===== src/rtl/serial_shift_tx.sv =====
// Parallel-in, serial-out shift transmitter: accepts a word over valid/ready and
// emits it one bit per clk from a flop, with frame/last strobes and an idle gap.
module serial_shift_tx #(
    parameter int DATA_W    = 8,
    parameter int GAP_CYC   = 2,
    parameter int MSB_FIRST = 1
) (
    input  logic              clk,
    input  logic              rst,
    input  logic [DATA_W-1:0] din,
    input  logic              din_valid,
    output logic              din_ready,
    output logic              sout,
    output logic              sout_frame,
    output logic              sout_last,
    output logic              busy
);

    localparam int                CNT_W    = $clog2(DATA_W);
    localparam logic [CNT_W-1:0]  CNT_LOAD = CNT_W'(DATA_W - 1);
    localparam logic [3:0]        GAP_LOAD = 4'(GAP_CYC - 1);
    localparam bit                GAP_EN   = (GAP_CYC > 0);

    typedef enum logic [1:0] {
        IDLE  = 2'd0,
        SHIFT = 2'd1,
        GAP   = 2'd2
    } state_t;

    state_t            state, state_nxt;
    logic [CNT_W-1:0]  cnt, cnt_nxt;
    logic [3:0]        gcnt, gcnt_nxt;
    logic [DATA_W-1:0] shreg, shreg_nxt;
    logic              sout_q, sout_nxt;
    logic              xfer;

    function automatic logic head_bit(input logic [DATA_W-1:0] w);
        return (MSB_FIRST != 0) ? w[DATA_W-1] : w[0];
    endfunction

    function automatic logic [DATA_W-1:0] advance(input logic [DATA_W-1:0] w);
        return (MSB_FIRST != 0) ? {w[DATA_W-2:0], 1'b0} : {1'b0, w[DATA_W-1:1]};
    endfunction

    // Ready depends on state only, so upstream can never form a comb loop through us.
    always_comb begin
        din_ready = (state == IDLE) ||
                    ((state == SHIFT) && (cnt == '0) && !GAP_EN);
        xfer      = din_valid && din_ready;
    end

    always_comb begin
        state_nxt = state;
        cnt_nxt   = cnt;
        gcnt_nxt  = gcnt;
        shreg_nxt = shreg;
        sout_nxt  = 1'b0;
        case (state)
            IDLE: begin
                if (xfer) begin
                    state_nxt = SHIFT;
                    cnt_nxt   = CNT_LOAD;
                    sout_nxt  = head_bit(din);
                    shreg_nxt = advance(din);
                end
            end
            SHIFT: begin
                if (cnt != '0) begin
                    cnt_nxt   = cnt - CNT_W'(1);
                    sout_nxt  = head_bit(shreg);
                    shreg_nxt = advance(shreg);
                end else if (xfer) begin
                    // Zero-gap back-to-back: reload without leaving SHIFT.
                    cnt_nxt   = CNT_LOAD;
                    sout_nxt  = head_bit(din);
                    shreg_nxt = advance(din);
                end else if (GAP_EN) begin
                    state_nxt = GAP;
                    gcnt_nxt  = GAP_LOAD;
                end else begin
                    state_nxt = IDLE;
                end
            end
            GAP: begin
                if (gcnt == 4'd0) begin
                    state_nxt = IDLE;
                end else begin
                    gcnt_nxt = gcnt - 4'd1;
                end
            end
            default: state_nxt = IDLE;
        endcase
    end

    always_ff @(posedge clk) begin
        if (rst) begin
            state  <= IDLE;
            cnt    <= '0;
            gcnt   <= 4'd0;
            shreg  <= '0;
            sout_q <= 1'b0;
        end else begin
            state  <= state_nxt;
            cnt    <= cnt_nxt;
            gcnt   <= gcnt_nxt;
            shreg  <= shreg_nxt;
            sout_q <= sout_nxt;
        end
    end

    assign sout       = sout_q;
    assign sout_frame = (state == SHIFT);
    assign sout_last  = (state == SHIFT) && (cnt == '0);
    assign busy       = (state != IDLE);

endmodule

===== config.mk =====
export PLATFORM = ihp-sg13g2
export DESIGN_NAME = serial_shift_tx
export DESIGN_NICKNAME = d
export VERILOG_FILES = /design/src/rtl/serial_shift_tx.sv
export SDC_FILE = /design/constraint.sdc
export NUM_CORES = 1
export LEC_CHECK = 0
export BUFFER_PORTS_ARGS = -buffer_cell sg13g2_buf_2
export CAP_MARGIN = 20
export CORE_AREA = 18 18 81 84
export DETAILED_ROUTE_END_ITERATION = 12
export DIE_AREA = 0 0 99 102
export SLEW_MARGIN = 20
export SYNTH_ARGS = -nofsm -noshare
export SYNTH_HDL_FRONTEND = slang
export SYNTH_SLANG_ARGS = --single-unit

===== constraint.sdc =====
create_clock -name clk -period 2.55 [get_ports clk]
set_input_delay 0.1275 -clock clk [delete_from_list [all_inputs] [get_ports clk]]
set_output_delay 0.1275 -clock clk [all_outputs]
set_load 0.005 [all_outputs]

===== ihp-sg13g2_excerpts/config.mk =====
# Excerpt of ihp-sg13g2/config.mk
# A value set with ?= is a default, which the design's own settings replace.
export DONT_USE_CELLS += \
sg13g2_lgcp_1 \
sg13g2_sighold \
sg13g2_slgcp_1 \
sg13g2_dfrbp_2
export IO_PLACER_V ?= Metal2
export IO_PLACER_H ?= Metal3
export CORE_MARGIN ?= 17.5
export PLACE_DENSITY ?= 0.65
export MIN_ROUTING_LAYER    ?= Metal2
export MAX_ROUTING_LAYER    ?= Metal5

===== ihp-sg13g2_excerpts/tech.lef =====
# Excerpt of ihp-sg13g2/lef/sg13g2_tech.lef
LAYER Metal2
  TYPE ROUTING ;
  DIRECTION VERTICAL ;
  PITCH 0.48 ;
  WIDTH 0.20 ;
END Metal2
LAYER Metal3
  TYPE ROUTING ;
  DIRECTION HORIZONTAL ;
  PITCH 0.42 ;
  WIDTH 0.20 ;
END Metal3
LAYER Metal4
  TYPE ROUTING ;
  DIRECTION VERTICAL ;
  PITCH 0.48 ;
  WIDTH 0.20 ;
END Metal4
LAYER Metal5
  TYPE ROUTING ;
  DIRECTION HORIZONTAL ;
  PITCH 0.42 ;
  WIDTH 0.20 ;
END Metal5
# Excerpt of ihp-sg13g2/lef/sg13g2_stdcell.lef
SITE CoreSite
  CLASS CORE ;
  SIZE 0.48 BY 3.78 ;
END CoreSite

===== ihp-sg13g2_excerpts/setRC.tcl =====
# Excerpt of ihp-sg13g2/setRC.tcl
# Resistance in kohm and capacitance in pF, per um of wire. Final timing uses extracted values instead.
set_layer_rc -layer Metal2 -resistance 2.53519E-03 -capacitance 1.69121E-04
set_layer_rc -layer Metal3 -resistance 1.54329E-03 -capacitance 1.82832E-04
set_layer_rc -layer Metal4 -resistance 6.31424E-04 -capacitance 1.66454E-04
set_layer_rc -layer Metal5 -resistance 6.84051E-04 -capacitance 8.57431E-05
set_wire_rc -signal -resistance 2.07259E-03 -capacitance 1.73072E-04
set_wire_rc -clock -resistance 2.48603E-03 -capacitance 1.44812E-04

===== ihp-sg13g2_excerpts/cells.lib =====
/* An excerpt, not the whole library; the values are those that the flow read. It holds, for a
   selection of cell families, the type with the most instances after synthesis of the first run. It
   also covers part of the worst setup path after layout of the first run. Some of that path's arcs
   have their delay table, with only the index points near the path's slews and loads. Other cells,
   attributes and tables are omitted. */
/* ihp-sg13g2/lib/sg13g2_stdcell_typ_1p20V_25C.lib */
library (sg13g2_stdcell_typ_1p20V_25C) {
  delay_model : table_lookup;
  capacitive_load_unit (1,pf);
  leakage_power_unit : "1pW";
  time_unit : "1ns";
  voltage_unit : "1V";
  nom_temperature : 25;
  nom_voltage : 1.2;
  operating_conditions (sg13g2_stdcell_typ_1p20V_25C) {
    process : 1;
    temperature : 25;
    voltage : 1.2;
  }
  lu_table_template (TIMING_DELAY_7x7ds1) {
    variable_1 : input_net_transition;
    variable_2 : total_output_net_capacitance;
  }
  cell (sg13g2_a21oi_1) {
    area : 9.072;
    cell_leakage_power : 114.477;
    pin (Y) {
      direction : "output";
      function : "!((A1*A2)+B1)";
      max_capacitance : 0.3;
    }
    pin (A1) {
      direction : "input";
      capacitance : 0.00301392;
    }
    pin (A2) {
      direction : "input";
      capacitance : 0.00304949;
    }
    pin (B1) {
      direction : "input";
      capacitance : 0.00287829;
    }
  }
  cell (sg13g2_buf_2) {
    area : 9.072;
    pin (X) {
      direction : "output";
      function : "A";
      max_capacitance : 0.6;
      timing () {
        related_pin : "A";
        timing_sense : positive_unate;
        timing_type : combinational;
        cell_rise (TIMING_DELAY_7x7ds1) {
          index_1 ("0.0186, 0.0966, 0.174");
          index_2 ("0.001, 0.0468");
          values ( \
            "0.0560683, 0.126202", \
            "0.0935084, 0.164723", \
            "0.117733, 0.190429" \
          );
        }
      }
    }
    pin (A) {
      direction : "input";
      capacitance : 0.00261926;
    }
  }
  cell (sg13g2_dfrbpq_1) {
    area : 48.9888;
    cell_leakage_power : 510.516;
    pin (Q) {
      direction : "output";
      function : "IQ";
      max_capacitance : 0.3;
      timing () {
        related_pin : "CLK";
        timing_sense : non_unate;
        timing_type : rising_edge;
        cell_fall (TIMING_DELAY_7x7ds1) {
          index_1 ("0.0186, 0.0966");
          index_2 ("0.001, 0.0234, 0.039");
          values ( \
            "0.154285, 0.209118, 0.243731", \
            "0.191894, 0.246853, 0.281603" \
          );
        }
      }
    }
    pin (CLK) {
      direction : "input";
      capacitance : 0.00276968;
    }
    pin (D) {
      direction : "input";
      capacitance : 0.00141962;
    }
    pin (RESET_B) {
      direction : "input";
      capacitance : 0.00508666;
    }
    ff (IQ,IQN) {
      clear : "RESET_B'";
      clocked_on : "CLK";
      next_state : "D";
    }
  }
  cell (sg13g2_inv_1) {
    area : 5.4432;
    cell_leakage_power : 63.0032;
    pin (Y) {
      direction : "output";
      function : "!(A)";
      max_capacitance : 0.3;
      timing () {
        related_pin : "A";
        timing_sense : negative_unate;
        timing_type : combinational;
        cell_rise (TIMING_DELAY_7x7ds1) {
          index_1 ("0.0186, 0.0966, 0.174");
          index_2 ("0.001, 0.0234");
          values ( \
            "0.0205647, 0.0848969", \
            "0.0398334, 0.127379", \
            "0.0494593, 0.16103" \
          );
        }
      }
    }
    pin (A) {
      direction : "input";
      capacitance : 0.00286745;
    }
  }
  cell (sg13g2_nand2_1) {
    area : 7.2576;
    cell_leakage_power : 81.2456;
    pin (Y) {
      direction : "output";
      function : "!(A*B)";
      max_capacitance : 0.3;
    }
    pin (A) {
      direction : "input";
      capacitance : 0.00288593;
    }
    pin (B) {
      direction : "input";
      capacitance : 0.00297812;
    }
  }
  cell (sg13g2_nand2b_2) {
    area : 14.5152;
    pin (Y) {
      direction : "output";
      function : "!(!A_N*B)";
      max_capacitance : 0.6;
      timing () {
        related_pin : "A_N";
        timing_sense : positive_unate;
        timing_type : combinational;
        cell_fall (TIMING_DELAY_7x7ds1) {
          index_1 ("0.0186, 0.0966");
          index_2 ("0.001, 0.0468");
          values ( \
            "0.0842136, 0.188233", \
            "0.122387, 0.226631" \
          );
        }
      }
    }
    pin (A_N) {
      direction : "input";
      capacitance : 0.00219968;
    }
    pin (B) {
      direction : "input";
      capacitance : 0.00561566;
    }
  }
}

---- Word-level counts from Yosys, hierarchy flattened ----
Cells that the tools add are included.
word-level totals
  register bits after elaboration ......... 18
  bits in latches ......................... 0
  memory bits (writable) .................. 0
  memory bits (read-only) ................. 0
  bits of input ports ..................... 11
  output and inout port bits .............. 5
  word-level logic and storage cells ...... 43
  memories ................................ 0
cells by class
  $add $sub $neg .......................... 2
  $mul .................................... 0
  div/mod/pow operators ................... 0
  order comparisons ....................... 0
  equality and inequality tests ........... 7
  shift-type cells ........................ 0
  muxes and demuxes ....................... 18
  bitwise operators ....................... 0
  reductions and logical operators ........ 11
operators by type and width
  kind                 number
  $mux 8               2
  $pmux 8 s2           1
  $mux 4               3
  $mux 2               4
  $ne 2x2->1 const B   4
  $pmux 4 s2           1
  $reduce_and 4->1     2
  $mux 3               2
  $pmux 2 s3           1
  $pmux 3 s2           1
  $reduce_bool 2->1    3
  $logic_not 4->1      1
  $sub 4x1->4 const B  1
  $logic_not 3->1      1
  $reduce_bool 3->1    1
  $sub 3x1->3 const B  1
  $eq 2x1->1 const B   1
  $eq 2x2->1 const B   1
  $logic_and 1x1->1    2
  $logic_not 2->1      1
  $mux 1               2
  $ne 2x1->1 const B   1
  $pmux 1 s2           1

---- Longest topological paths before layout ----
Gate-level depths: netlist of the first run.
  word-level depth ........................ 5
  mapped depth ............................ 6
  mapped depth without buffers ............ 6

---- Worst setup path after synthesis of the first run ----
No wires, ideal clock.
  path type ............................... register to register
  start point ............................. register state[1]
  end point ............................... register sout_q, in the netlist sout
  library setup time ...................... 127 ps
  arrival time ............................ 715 ps
  data required time ...................... 2423 ps
  setup slack ............................. 1708 ps
  stages on the path, launching flop included .. 6
  buffers on the path ..................... 1
  clock period less this slack ............ 842 ps
  cells stage by stage .................... dfrbpq_1 nand2b_2 nor2_2 buf_8 a22oi_1 nor3_2
between the ends
  longest elaborated chain between the ends .. 5
  elaborated cells on any way between the ends .. 6
  classes of those cells .................. 1 x eq/ne; 3 x mux; 2 x reduce/logical
ends and longest elaborated chain
  item                      RTL line  RTL
  start: declaration        30        state_t state, state_nxt;
  start signal: assignment  103       state <= state_nxt;
  $logic_not 2->1           47, 58
  $logic_and 1x1->1         49        xfer = din_valid && din_ready;
  $mux 1                    60, 72
  $mux 1                    68        if (cnt != '0) begin
  $pmux 1 s2 (*)            58        case (state)
  end signal: assignment    107       sout_q <= sout_nxt;
  end: declaration          34        logic sout_q, sout_nxt;
Mark *: on every way between the ends. The rest lies on a longest branch, timed or not.
A chain may end at the register's enable or synchronous reset.

---- Worst setup path in the final report of the first run ----
  start point ............................. register state[1]
  end point ............................... output sout_last
between the ends
  longest elaborated chain between the ends .. 2
ends and longest elaborated chain
  item               RTL line  RTL
  $eq 2x1->1         113       assign sout_last = (state == SHIFT) && (cnt == '0);
  $logic_and 1x1->1  113
  end: declaration   15        output logic sout_last,
Every way passes these cells.

---- Use of the excerpt's cells after synthesis of the first run ----
instances and area
  library cell      number  area (um2)
  dfrbpq_1          18      881.8
  inv_1             15      81.6
  a21oi_1           13      117.9
  nand2_1           9       65.3
  nand2b_2          1       14.5
  other types (18)  43      488.0
  all cells         99      1649.3

---- Worst setup path after layout of the first run, arc by arc ----
With extracted wires. A load is pins plus wire; the timer also models wire resistance, so a delay can differ from the table's value at that load.
launch
  path type ............................... register to output
  clock arrival at the launching flip-flop .. 0.1927 ns
arc by arc
  library cell  arc       edges         wire delay to the input (ns)  input slew (ns)  fanout  output load (pF)  arc delay (ns)  arrival at the output (ns)
  dfrbpq_1      CLK -> Q  rise -> fall  0.0000                        0.0554           5       0.0230            0.2256          0.4183
  nand2b_2      A_N -> Y  fall -> fall  0.0001                        0.0770           3       0.0154            0.1456          0.5640
  inv_1         A -> Y    fall -> rise  0.0001                        0.0720           4       0.0205            0.1036          0.6677
  nand2_1       A -> Y    rise -> fall  0.0002                        0.0984           4       0.0163            0.1304          0.7983
  inv_1         A -> Y    fall -> rise  0.0002                        0.1158           3       0.0107            0.0827          0.8811
  buf_2         A -> X    rise -> rise  0.0000                        0.0669           1       0.0068            0.0883          0.9694
at the end point
  arrival time ............................ 0.9695 ns
  data required time ...................... 2.4225 ns
  setup slack ............................. 1.4530 ns

==> out/qor.tcl, run 1 <==
set qor(metal2Wirelength_um) 1509
set qor(timing.hold.worst.start) {rst}
set qor(pwr_density_cell_nw_per_um2) 305.9
set qor(drt_first_iter_violations) 47
set qor(drt_first_pass_iters) 4
set qor(synth.avg_cell_area_sq_um) 16.66
set qor(diodes) 0
set qor(hold_ws_ns) 0.09237
set qor(hold_viol_final) 0
set qor(power.static_leakage_nw) 135.8
set qor(holdCritPathClass) {primary input to register}
set qor(yosys_most_used_dff) {sg13g2_dfrbpq_1}
set qor(drive_gt1_frac) 0.1857
set qor(ys_warn_count) 1
set qor(post_cts_resized) 0
set qor(most-common-layout-cells) {sg13g2_buf_2, sg13g2_dfrbpq_1, sg13g2_tiehi, sg13g2_inv_1, sg13g2_a21oi_1}
set qor(maxSlewHeadroom) 0.9102
set qor(fin_total_pwr_mw) 0.5984
set qor(finalCritPeriodShare) 0.4302
set qor(placementRows) 17
set qor(routedWlPerCell_um) 19.16
set qor(cts_tree) {built}
set qor(timing.reg2reg.setup_slack_ns) 1.54
set qor(crit_chain) {nand2b_2 -> inv_1 -> nand2_1 -> inv_1 -> buf_2}
set qor(crit_path_top_delay_cell) {sg13g2_dfrbpq_1}
set qor(hold_buffers) 0
set qor(global_route_wire_length_before_repair_um) 4579
set qor(synth_seq_area_share) 0.5347
set qor(worst_clock_skew_ns) 0.01138
set qor(cts-buffers-inserted) 5
set qor(cp_max_fo) 5
set qor(cp.required_ns) 2.42
set qor(synth_seq_cells) 18
set qor(synthCells) 99
set qor(worstSkewPairLatency_ns) 0.20
set qor(end_kind) {primary output}
set qor(wl_metal3_um) 1125
set qor(finalWeightedCongestion) 0.4557
set qor(maximum_number_of_pins_on_one_net_before_global_route_repair) 9
set qor(metal4RoutedLength_um) 47
set qor(num-nets-final) 151
set qor(num_io_pins) 16
set qor(detail_route.vias_per_cell) 5.414
set qor(setup_viol) 0
set qor(rsz_0062_raised_after_global_routing) {false}
set qor(postRouteWirelength_um) 2682
set qor(antenna_found_initial) 0
set qor(largest_vdd_supply_drop_uv) 2443
set qor(final.setup.tns_ns) 0
set qor(finalMaxSlewViolations) 0
set qor(num_tap_cells) 0
set qor(commonest_non_fill_non_tap_cell_in_the_layout) {sg13g2_buf_2}
set qor(crit_top_cell) {sg13g2_inv_1}
set qor(route.vias.total) 758
set qor(setup.worst_path.start_class) {register}
set qor(post_synth_num_cell_types) 23
set qor(synth.cell_area_sq_um) 1649
set qor(gr-total-overflow) 0
set qor(die-height_um) 102
set qor(placeable_core_region_sq_um) 4010
set qor(die_outline_area_sq_um) 10100
set qor(clkTransAtPathRegs_ns) 0.07
set qor(grt_pass1_vias) 779
set qor(hold_path_depth) 2
set qor(start_util) 0.4113
set qor(final_period_minus_worst_setup_slack_ns) 1.097
set qor(drc) 0
set qor(hold_path_end) {gcnt[2]$_SDFFE_PP0P_}
set qor(postRouteAntennaNets) 0
set qor(clock_tree.htree_level_count) 2
set qor(timing_worst_slew_pin_value_ns) 0.2252
set qor(global_route.usage.total) 0.04297
set qor(hpwl_um) 2079
set qor(cap_viol_max_count) 0
set qor(post-cts-setup-buffer-count) 0
set qor(cts.root.buffer_cell) {sg13g2_buf_2}
set qor(maxClockFrequency_ghz) 0.9116
set qor(worst_reg2reg_path_startpoint) {state[1]$_SDFFE_PP0P_}
set qor(endpoint_of_the_most_critical_register_to_register_path) {shreg[1]$_SDFFE_PP0P_}
set qor(area_growth_pct) 18.59
set qor(arrival_time_of_data_at_the_critical_path_endpoint_ns) 0.97
set qor(cts_max_path_buffers) 2
set qor(outcome) {finished, final reports clean}
set qor(clock_sink_count) 18
set qor(setup_crit_path_kind) {register to primary output}
set qor(dieWidth_um) 99
set qor(fanout_violations) 0
set qor(worstRegToRegCells) 5
set qor(port-buffer-count) 15
set qor(critical_path.max_stage_delay_ns) 0.23
-- kinds of logic after synthesis --
logic type	count (synthesis)	share of synthesized area
buffers and inverters	19	0.08141
flip-flops	18	0.5347
other	1	0.004401
AO/OA/AOI/OAI	28	0.1870
AND/OR/NAND/NOR	33	0.1925
-- power by group --
group	internal (mW)	switching, mW
clock	0.0414	0.0662
sequential	0.410	0.0111
combinational	0.0301	0.0400
total	0.481	0.117
-- registers in the layout, summed over array words and instances (netlist names) --
register	cells
sout	1
cnt	3
shreg	8
state	2
gcnt	4
-- how the worst max path moves through the flow --
stage          depth (start not counted)                     to  slack, ns             startpoint
2_1_floorplan                          5        sout$_SDFF_PP0_       1.71  state[1]$_SDFFE_PP0P_
3_5_place_dp                           5  shreg[1]$_SDFFE_PP0P_       1.52  state[1]$_SDFFE_PP0P_
6_report                               5              sout_last       1.45  state[1]$_SDFFE_PP0P_
3_3_place_gp                           5  shreg[7]$_SDFFE_PP0P_       1.58  state[1]$_SDFFE_PP0P_
4_1_cts                                5              sout_last       1.44  state[1]$_SDFFE_PP0P_
5_1_grt                                5              sout_last       1.29  state[1]$_SDFFE_PP0P_
-- through the flow --
stage | std cells | setup WS, ns | util | area (sq um)
floorplan | 116 | 1.708 | - | 1773
global placement | 133 | 1.584 | 0.4738 | 1900
detailed placement | 133 | 1.525 | 0.4738 | 1900
CTS | 140 | 1.442 | 0.4878 | 1956
global route | 140 | 1.291 | 0.4878 | 1956
finish | 140 | 1.453 | 0.4878 | 1956
-- cells in the mapped netlist (2+ instances only) --
cell type | instances | area share
sg13g2_nand2_1 | 9 | 0.040
sg13g2_nor2_1 | 3 | 0.013
sg13g2_o21ai_1 | 4 | 0.022
sg13g2_inv_1 | 15 | 0.050
sg13g2_dfrbpq_1 | 18 | 0.53
sg13g2_nor4_1 | 4 | 0.026
sg13g2_nor3_2 | 2 | 0.020
sg13g2_nand3b_1 | 2 | 0.015
sg13g2_nor3_1 | 3 | 0.017
sg13g2_buf_1 | 2 | 0.0088
sg13g2_nor2b_1 | 3 | 0.017
sg13g2_nand2b_1 | 2 | 0.011
sg13g2_nor2_2 | 2 | 0.013
sg13g2_a221oi_1 | 9 | 0.079
sg13g2_a21oi_1 | 13 | 0.072
-- final cells by class --
| cell class | instances | area, sq um |
|---|---|---|
| Clock inverter | 2 | 10.89 |
| Tie cell | 18 | 130.6 |
| Timing Repair Buffer | 21 | 179.6 |
| Multi-Input combinational cell | 61 | 626.0 |
| Sequential cell | 18 | 881.8 |
| Fill cell | 236 | 2054 |
| Clock buffer | 5 | 45.36 |
| Inverter | 15 | 81.65 |
-- metal layers --
layer   track usage  up-vias  part of all wire
Metal1            -      423                 -
Metal2       0.1133      321              0.56
Metal3      0.06355       14              0.42
Metal4            0        0             0.018
Metal5            0        -                 0
-- worst max-delay path: cells and delay by family, from the launching register on --
kind                   cells  cell delay (ns)
buffers and inverters      3             0.27
DFF                        1             0.23
and+or+nand+nor            2             0.28
Power figures use the tool's default switching activity.
==> run 2: changes to the inputs <==
ABC_AREA = 1   (was unset)
PLACE_DENSITY = 0.66   (was unset)
clock period = 0.98 ns   (was 2.55 ns; I/O delays follow)
==> run 2 against run 1 <==
  * Global-route usage is 0.10 points higher
  * Hold slack worse by 0.056 ns
  * Count of clock-buffer cells in the layout stayed put
  * Sequential share of layout area is 1.9 points lower
  * Critical path type unchanged
  * Critical endpoint unchanged
  * Largest cell class unchanged
==> out/qor.tcl, run 2 <==
set qor(synth_comb_area_leader) {simple AND/OR/NAND/NOR gates}
set qor(post_synth_num_cell_types) 15
set qor(global_route_wire_length_before_repair_um) 4730
set qor(setup_viol) 0
set qor(pwr_density_cell_nw_per_um2) 776.9
set qor(power.switching_fraction) 0.1994
set qor(finalWorstSetupSlack_ns) 0.07745
set qor(drt_first_pass_iters) 4
set qor(intPower_mw) 1.271
set qor(clkTransAtPathRegs_ns) 0.06
set qor(crit_top_cell) {sg13g2_inv_4}
set qor(hold_ws_ns) 0.03679
set qor(synth.cell_area_sq_um) 1631
set qor(maximum_number_of_pins_on_one_net_before_global_route_repair) 9
set qor(rsz_0062_raised_after_global_routing) {true}
set qor(setup_crit_path_kind) {register to primary output}
set qor(largest_register_ffs) 8
set qor(antenna_found_initial) 0
set qor(cts_max_path_buffers) 2
set qor(routedWlPerCell_um) 18.42
set qor(crit_chain) {inv_4 -> nand2_2 -> inv_4 -> nand3_1 -> buf_1 -> inv_1 -> buf_2}
set qor(sequential_power_share) 0.691
set qor(synth.area.mux_share) 0
set qor(outcome) {finished, final reports clean}
set qor(cp.required_ns) 0.93
set qor(route.vias.total) 781
set qor(maxSlewHeadroom) 0.9508
set qor(final_period_minus_worst_setup_slack_ns) 0.9025
set qor(clock_sink_count) 18
set qor(global_route.usage.total) 0.04401
set qor(metal2Wirelength_um) 1602
set qor(layout_top_registers) {shreg x8, gcnt x4, cnt x3}
set qor(placedInstanceArea_sq_um) 1932
set qor(largest_vdd_supply_drop_uv) 6614
set qor(dp.cells) 142
set qor(synth_seq_area_share) 0.5406
set qor(final-instance-count-excl-fill) 153
set qor(hpwl_um) 2090
set qor(maxClockFrequency_ghz) 1.108
set qor(drt_first_iter_violations) 51
set qor(arrival_time_of_data_at_the_critical_path_endpoint_ns) 0.85
set qor(yosys-top-cells-area) {sg13g2_dfrbpq_1, sg13g2_a21oi_1, sg13g2_nand2_1, sg13g2_o21ai_1, sg13g2_nor2_1}
set qor(postRouteWirelength_um) 2819
set qor(share_of_the_synthesized_netlist_area_taken_by_xor_and_xnor_gates) 0
set qor(hold_viol_final) 0
set qor(yosys_most_used_dff) {sg13g2_dfrbpq_1}
set qor(start_util) 0.4068
set qor(cts.root.buffer_cell) {sg13g2_buf_2}
set qor(area_growth_pct) 25.25
set qor(metal4RoutedLength_um) 81
set qor(post-synth-top-count-cell) {sg13g2_a21oi_1}
set qor(worstSkewPairLatency_ns) 0.19
set qor(finalCritPeriodShare) 0.9210
set qor(hold_buffers) 0
set qor(crit_path_top_delay_cell) {sg13g2_dfrbpq_1}
set qor(netSwitchingPower_mw) 0.3165
set qor(power.static_leakage_nw) 127.6
set qor(yosysTopAreaCellShare) 0.5406
set qor(grt_pass1_vias) 815
set qor(dp_slack_ns) 0.01725
set qor(die_outline_area_sq_um) 10100
set qor(cp_max_fo) 4
set qor(port-buffer-count) 15
set qor(num_tap_cells) 0
set qor(fin_util) 0.5095
set qor(timing.hold.worst.start) {din[2]}
set qor(end_kind) {primary output}
set qor(synthCells) 107
set qor(ys_warn_count) 1
set qor(synthTopCellsByCount) {sg13g2_a21oi_1, sg13g2_dfrbpq_1, sg13g2_nand2_1}
set qor(stdcell_area_sq_um) 2043
set qor(cts-buffers-inserted) 5
set qor(drive_gt1_frac) 0.2418
set qor(most-common-layout-cells) {sg13g2_buf_2, sg13g2_a21oi_1, sg13g2_dfrbpq_1, sg13g2_tiehi, sg13g2_nand2_1}
set qor(synth_compound_gate_area_share) 0.1935
set qor(worst_reg2reg_path_startpoint) {state[1]$_SDFFE_PP0P_}
set qor(combinationalPowerShare) 0.138
set qor(cts_tree) {built}
set qor(synth_seq_cells) 18
set qor(finalWeightedCongestion) 0.4701
set qor(placeable_core_region_sq_um) 4010
set qor(postRouteAntennaNets) 0
set qor(dieWidth_um) 99
set qor(drc) 0
set qor(diodes) 0
set qor(num-nets-final) 164
set qor(clock_tree.htree_level_count) 2
set qor(gr-total-overflow) 0
set qor(synth.largest_area_cell) {sg13g2_dfrbpq_1}
set qor(critPathLaunch) {state[1]$_SDFFE_PP0P_}
set qor(die-height_um) 102
set qor(detail_route.vias_per_cell) 5.105
set qor(critical_path.max_stage_delay_ns) 0.22
set qor(holdCritPathClass) {primary input to register}
set qor(wl_metal3_um) 1135
set qor(finalMaxSlewViolations) 0
set qor(num_io_pins) 16
set qor(register_containing_the_most_flip_flops_in_the_final_layout) {shreg}
set qor(fanout_violations) 0
set qor(synth.avg_cell_area_sq_um) 15.24
set qor(placementRows) 17
set qor(timing_worst_slew_pin_value_ns) 0.1233
set qor(commonest_non_fill_non_tap_cell_in_the_layout) {sg13g2_buf_2}
set qor(worst_clock_skew_ns) 0.006316
set qor(synthSimpleGateAreaFrac) 0.1969
set qor(p_clk_frac) 0.171
set qor(setup.worst_path.start_class) {register}
set qor(cap_viol_max_count) 0
## run 2: cell types whose count changed in the layout (fill, tap and decap cells not counted), sizes merged, moves of 4 or more
cell / delta
nor3: -5
nor4: -4
a221oi: -9
nor2: +6
a21oi: +9
o21ai: +7
nand2: +11
nand3: +5
## run 2: worst paths after layout
check,endpoint,slack (ns),cells past startpoint
worst min register to register,gcnt[3]$_SDFFE_PP0P_,0.29,2
worst max register to register,gcnt[0]$_SDFFE_PP0P_,0.08,8
worst max-delay path,sout_last,0.08,7
worst min-delay path,shreg[3]$_SDFFE_PP0P_,0.04,3
## run 2: what timing repair did
action | 4_1_cts | 5_1_grt
pin swaps | 0 | 1
endpoints found under the setup margin | 2 | 9
resized for setup | 0 | 3
setup buffers | 3 | 1
## run 2: power groups by stage
stage | combinational [mW] | sequential (mW) | clock, mW
final | 0.219 | 1.10 | 0.271
after global routing | 0.252 | 1.10 | 0.311
after CTS | 0.208 | 1.10 | 0.280
after detailed placement | 0.203 | 1.11 | 0
after global placement | 0.201 | 1.11 | 0
after floorplan | 0.127 | 1.11 | 0
## run 2: cell families after synthesis
logic type      count (synthesis)
compound gates                 34
buf+inv                        15
flops                          18
other cells                     1
simple gates                   39
## run 2: area by class of cell
| type | instances | area (sq um) |
|---|---|---|
| Clock inverter | 2 | 10.89 |
| Clock buffer | 5 | 45.36 |
| Sequential cell | 18 | 881.8 |
| Timing Repair Buffer | 23 | 232.2 |
| Tie cell | 18 | 130.6 |
| Fill cell | 263 | 1967 |
| Inverter | 14 | 97.98 |
| Multi-Input combinational cell | 73 | 644.1 |
## run 2: critical path: cells and delay by family (launching register included)
family                 cells  cell delay [ns]
and+or+nand+nor            2             0.17
buffers and inverters      5             0.28
DFF                        1             0.22
## run 2: through the flow
step                      setup TNS (ns)  power, mW
after floorplan                        0      1.234
after global placement                 0      1.312
after detailed placement               0      1.315
after CTS                              0      1.584
after global routing           -0.008579      1.662
final                                  0      1.587
## run 2: routing by layer
layer / part of all wire / vias up / global-route usage
Metal1: - / 442 / -
Metal2: 0.57 / 321 / 0.1166
Metal3: 0.40 / 18 / 0.06466
Metal4: 0.029 / 0 / 0
Metal5: 0 / - / 0
==> run 3: changes to the inputs <==
ABC_AREA = unset   (was 1)
==> run 3 against run 2 <==
  * Non-clock buffer count is 5 higher
  * Critical path depth shrank 3
  * Sequential power hardly changed
  * Critical endpoint unchanged
  * Largest cell class unchanged
  * Largest power group unchanged
==> out/qor.tcl, run 3 (same netlist as run 1, synthesis figures left out) <==
set qor(fin_util) 0.5145
set qor(global_route.usage.total) 0.04120
set qor(routedWlPerCell_um) 18.77
set qor(hpwl_um) 2106
set qor(outcome) {finished, final reports clean}
set qor(power.static_leakage_nw) 128.7
set qor(start_util) 0.4113
set qor(intPower_mw) 1.277
set qor(postRouteWirelength_um) 2759
set qor(drt_first_pass_iters) 5
set qor(arrival_time_of_data_at_the_critical_path_endpoint_ns) 0.84
set qor(detail_route.vias_per_cell) 5.272
set qor(maximum_number_of_pins_on_one_net_before_global_route_repair) 9
set qor(cts_max_path_buffers) 2
set qor(clock_sink_count) 18
set qor(end_kind) {primary output}
set qor(setup.worst_path.start_class) {register}
set qor(setup_viol) 0
set qor(sequential_power_share) 0.693
set qor(clock_tree.htree_level_count) 2
set qor(finalCritPeriodShare) 0.9023
set qor(setup_crit_path_kind) {register to primary output}
set qor(most-common-layout-cells) {sg13g2_buf_2, sg13g2_tiehi, sg13g2_inv_1, sg13g2_dfrbpq_1, sg13g2_a21oi_1}
set qor(area_growth_pct) 25.08
set qor(finalWeightedCongestion) 0.4549
set qor(route.vias.total) 775
set qor(power.switching_fraction) 0.1920
set qor(holdCritPathClass) {primary input to register}
set qor(num-nets-final) 158
set qor(die_outline_area_sq_um) 10100
set qor(globalRoutemetal3Util) 0.07061
set qor(commonest_non_fill_non_tap_cell_in_the_layout) {sg13g2_buf_2}
set qor(grtUsagemetal2) 0.09638
set qor(layout_top_registers) {shreg x8, gcnt x4, cnt x3}
set qor(drive_gt1_frac) 0.2381
set qor(register_area_sq_um) 885.4
set qor(cp_max_fo) 5
set qor(crit_chain) {nor3_2 -> nand2_2 -> inv_1 -> buf_2}
set qor(drc) 0
set qor(fanout_violations) 0
set qor(grt_util_metal4) 0
set qor(netSwitchingPower_mw) 0.3035
set qor(cp_top_family) {simple AND/OR/NAND/NOR gates}
set qor(worst_clock_skew_ns) 0.007815
set qor(maxClockFrequency_ghz) 1.131
set qor(global_route_wire_length_before_repair_um) 4420
set qor(cp.required_ns) 0.93
set qor(gr-total-overflow) 0
set qor(postRouteAntennaNets) 0
set qor(cts.root.buffer_cell) {sg13g2_buf_2}
set qor(clkTransAtPathRegs_ns) 0.05
set qor(worstSkewPairLatency_ns) 0.19
set qor(finalMaxSlewViolations) 0
set qor(placementRows) 17
set qor(dieWidth_um) 99
set qor(register_containing_the_most_flip_flops_in_the_final_layout) {shreg}
set qor(worstPathBufferInverterCount) 2
set qor(finalWorstSetupSlack_ns) 0.09572
set qor(crit_path_top_delay_cell) {sg13g2_dfrbpq_1}
set qor(fillers) 242
set qor(num_io_pins) 16
set qor(grt_pass1_vias) 769
set qor(num_tap_cells) 0
set qor(port-buffer-count) 15
set qor(fin_total_pwr_mw) 1.581
set qor(p_clk_frac) 0.173
set qor(diodes) 0
set qor(cts_tree) {built}
set qor(antenna_found_initial) 0
set qor(dp_slack_ns) 0.05465
set qor(cap_viol_max_count) 0
set qor(timing_worst_slew_pin_value_ns) 0.2220
set qor(area_of_the_multi_input_gates_sq_um) 631.4
set qor(pwr_density_cell_nw_per_um2) 766.2
set qor(combinationalPowerShare) 0.134
set qor(critical_path.max_stage_delay_ns) 0.23
set qor(largest_register_ffs) 8
set qor(placeable_core_region_sq_um) 4010
set qor(hold_viol_final) 0
set qor(drt_first_iter_violations) 30
set qor(top_usage_layer) {Metal2}
set qor(cts-buffers-inserted) 5
set qor(die-height_um) 102
set qor(final_period_minus_worst_setup_slack_ns) 0.8843
set qor(maxSlewHeadroom) 0.9115
set qor(largest_vdd_supply_drop_uv) 3299
## run 3: repair_timing
item,CTS,global route
resized for setup,1,6
setup endpoints to repair,1,8
hold buffers,0,1
hold endpoints to repair,0,2
pin swaps,0,1
cloned,0,0
setup buffers,0,4
## run 3: power by group through the flow
stage          registers (mW)  clock network, mW  logic (mW)
6_report                 1.10              0.273       0.212
5_1_grt                  1.10              0.320       0.238
4_1_cts                  1.09              0.282       0.201
3_5_place_dp             1.11                  0       0.198
3_3_place_gp             1.11                  0       0.193
2_1_floorplan            1.10                  0       0.134
## run 3: area by class of cell
cell class | count | share of cell area
multi-input combinational | 61 | 0.3061
inverter | 15 | 0.04046
clock buffer | 5 | 0.02199
clock inverter | 2 | 0.005277
sequential | 18 | 0.4292
tie | 18 | 0.06332
timing repair buffer | 28 | 0.1337
## run 3: worst paths after layout
path                                         endpoint  slack, ns  cells after the start             startpoint
worst max-delay path                        sout_last        0.1                      4    cnt[0]$_SDFFE_PP0P_
worst min-delay path            shreg[6]$_SDFFE_PP0P_       0.04                      3                 din[5]
worst max register to register  shreg[2]$_SDFFE_PP0P_        0.1                      5  state[1]$_SDFFE_PP0P_
worst min register to register  shreg[0]$_SDFFE_PP0P_       0.29                      2  shreg[0]$_SDFFE_PP0P_
## run 3: worst reg2reg max path: stages (launching register included)
cell and delay, ns:
sg13g2_dfrbpq_2 0.21, sg13g2_nand2b_2 0.14, sg13g2_nor2_2 0.09, sg13g2_buf_2 0.11, sg13g2_a21oi_1 0.04, sg13g2_a221oi_1 0.15
## run 3: per-stage QoR
stage / area [sq um] / std cells / hold slack, ns / TNS (ns)
2_1_floorplan: 1773 / 116 / 0.1617 / 0
3_3_place_gp: 1947 / 135 / 0.2133 / 0
3_5_place_dp: 1947 / 135 / 0.2138 / 0
4_1_cts: 2007 / 142 / 0.001708 / 0
5_1_grt: 2063 / 147 / 0.008408 / -0.007448
6_report: 2063 / 147 / 0.03562 / 0
## run 3: layer usage
metal | part of all wire | routed length [um]
Metal2 | 0.55 | 1518
Metal3 | 0.43 | 1180
Metal4 | 0.015 | 42
Metal5 | 0.0065 | 18
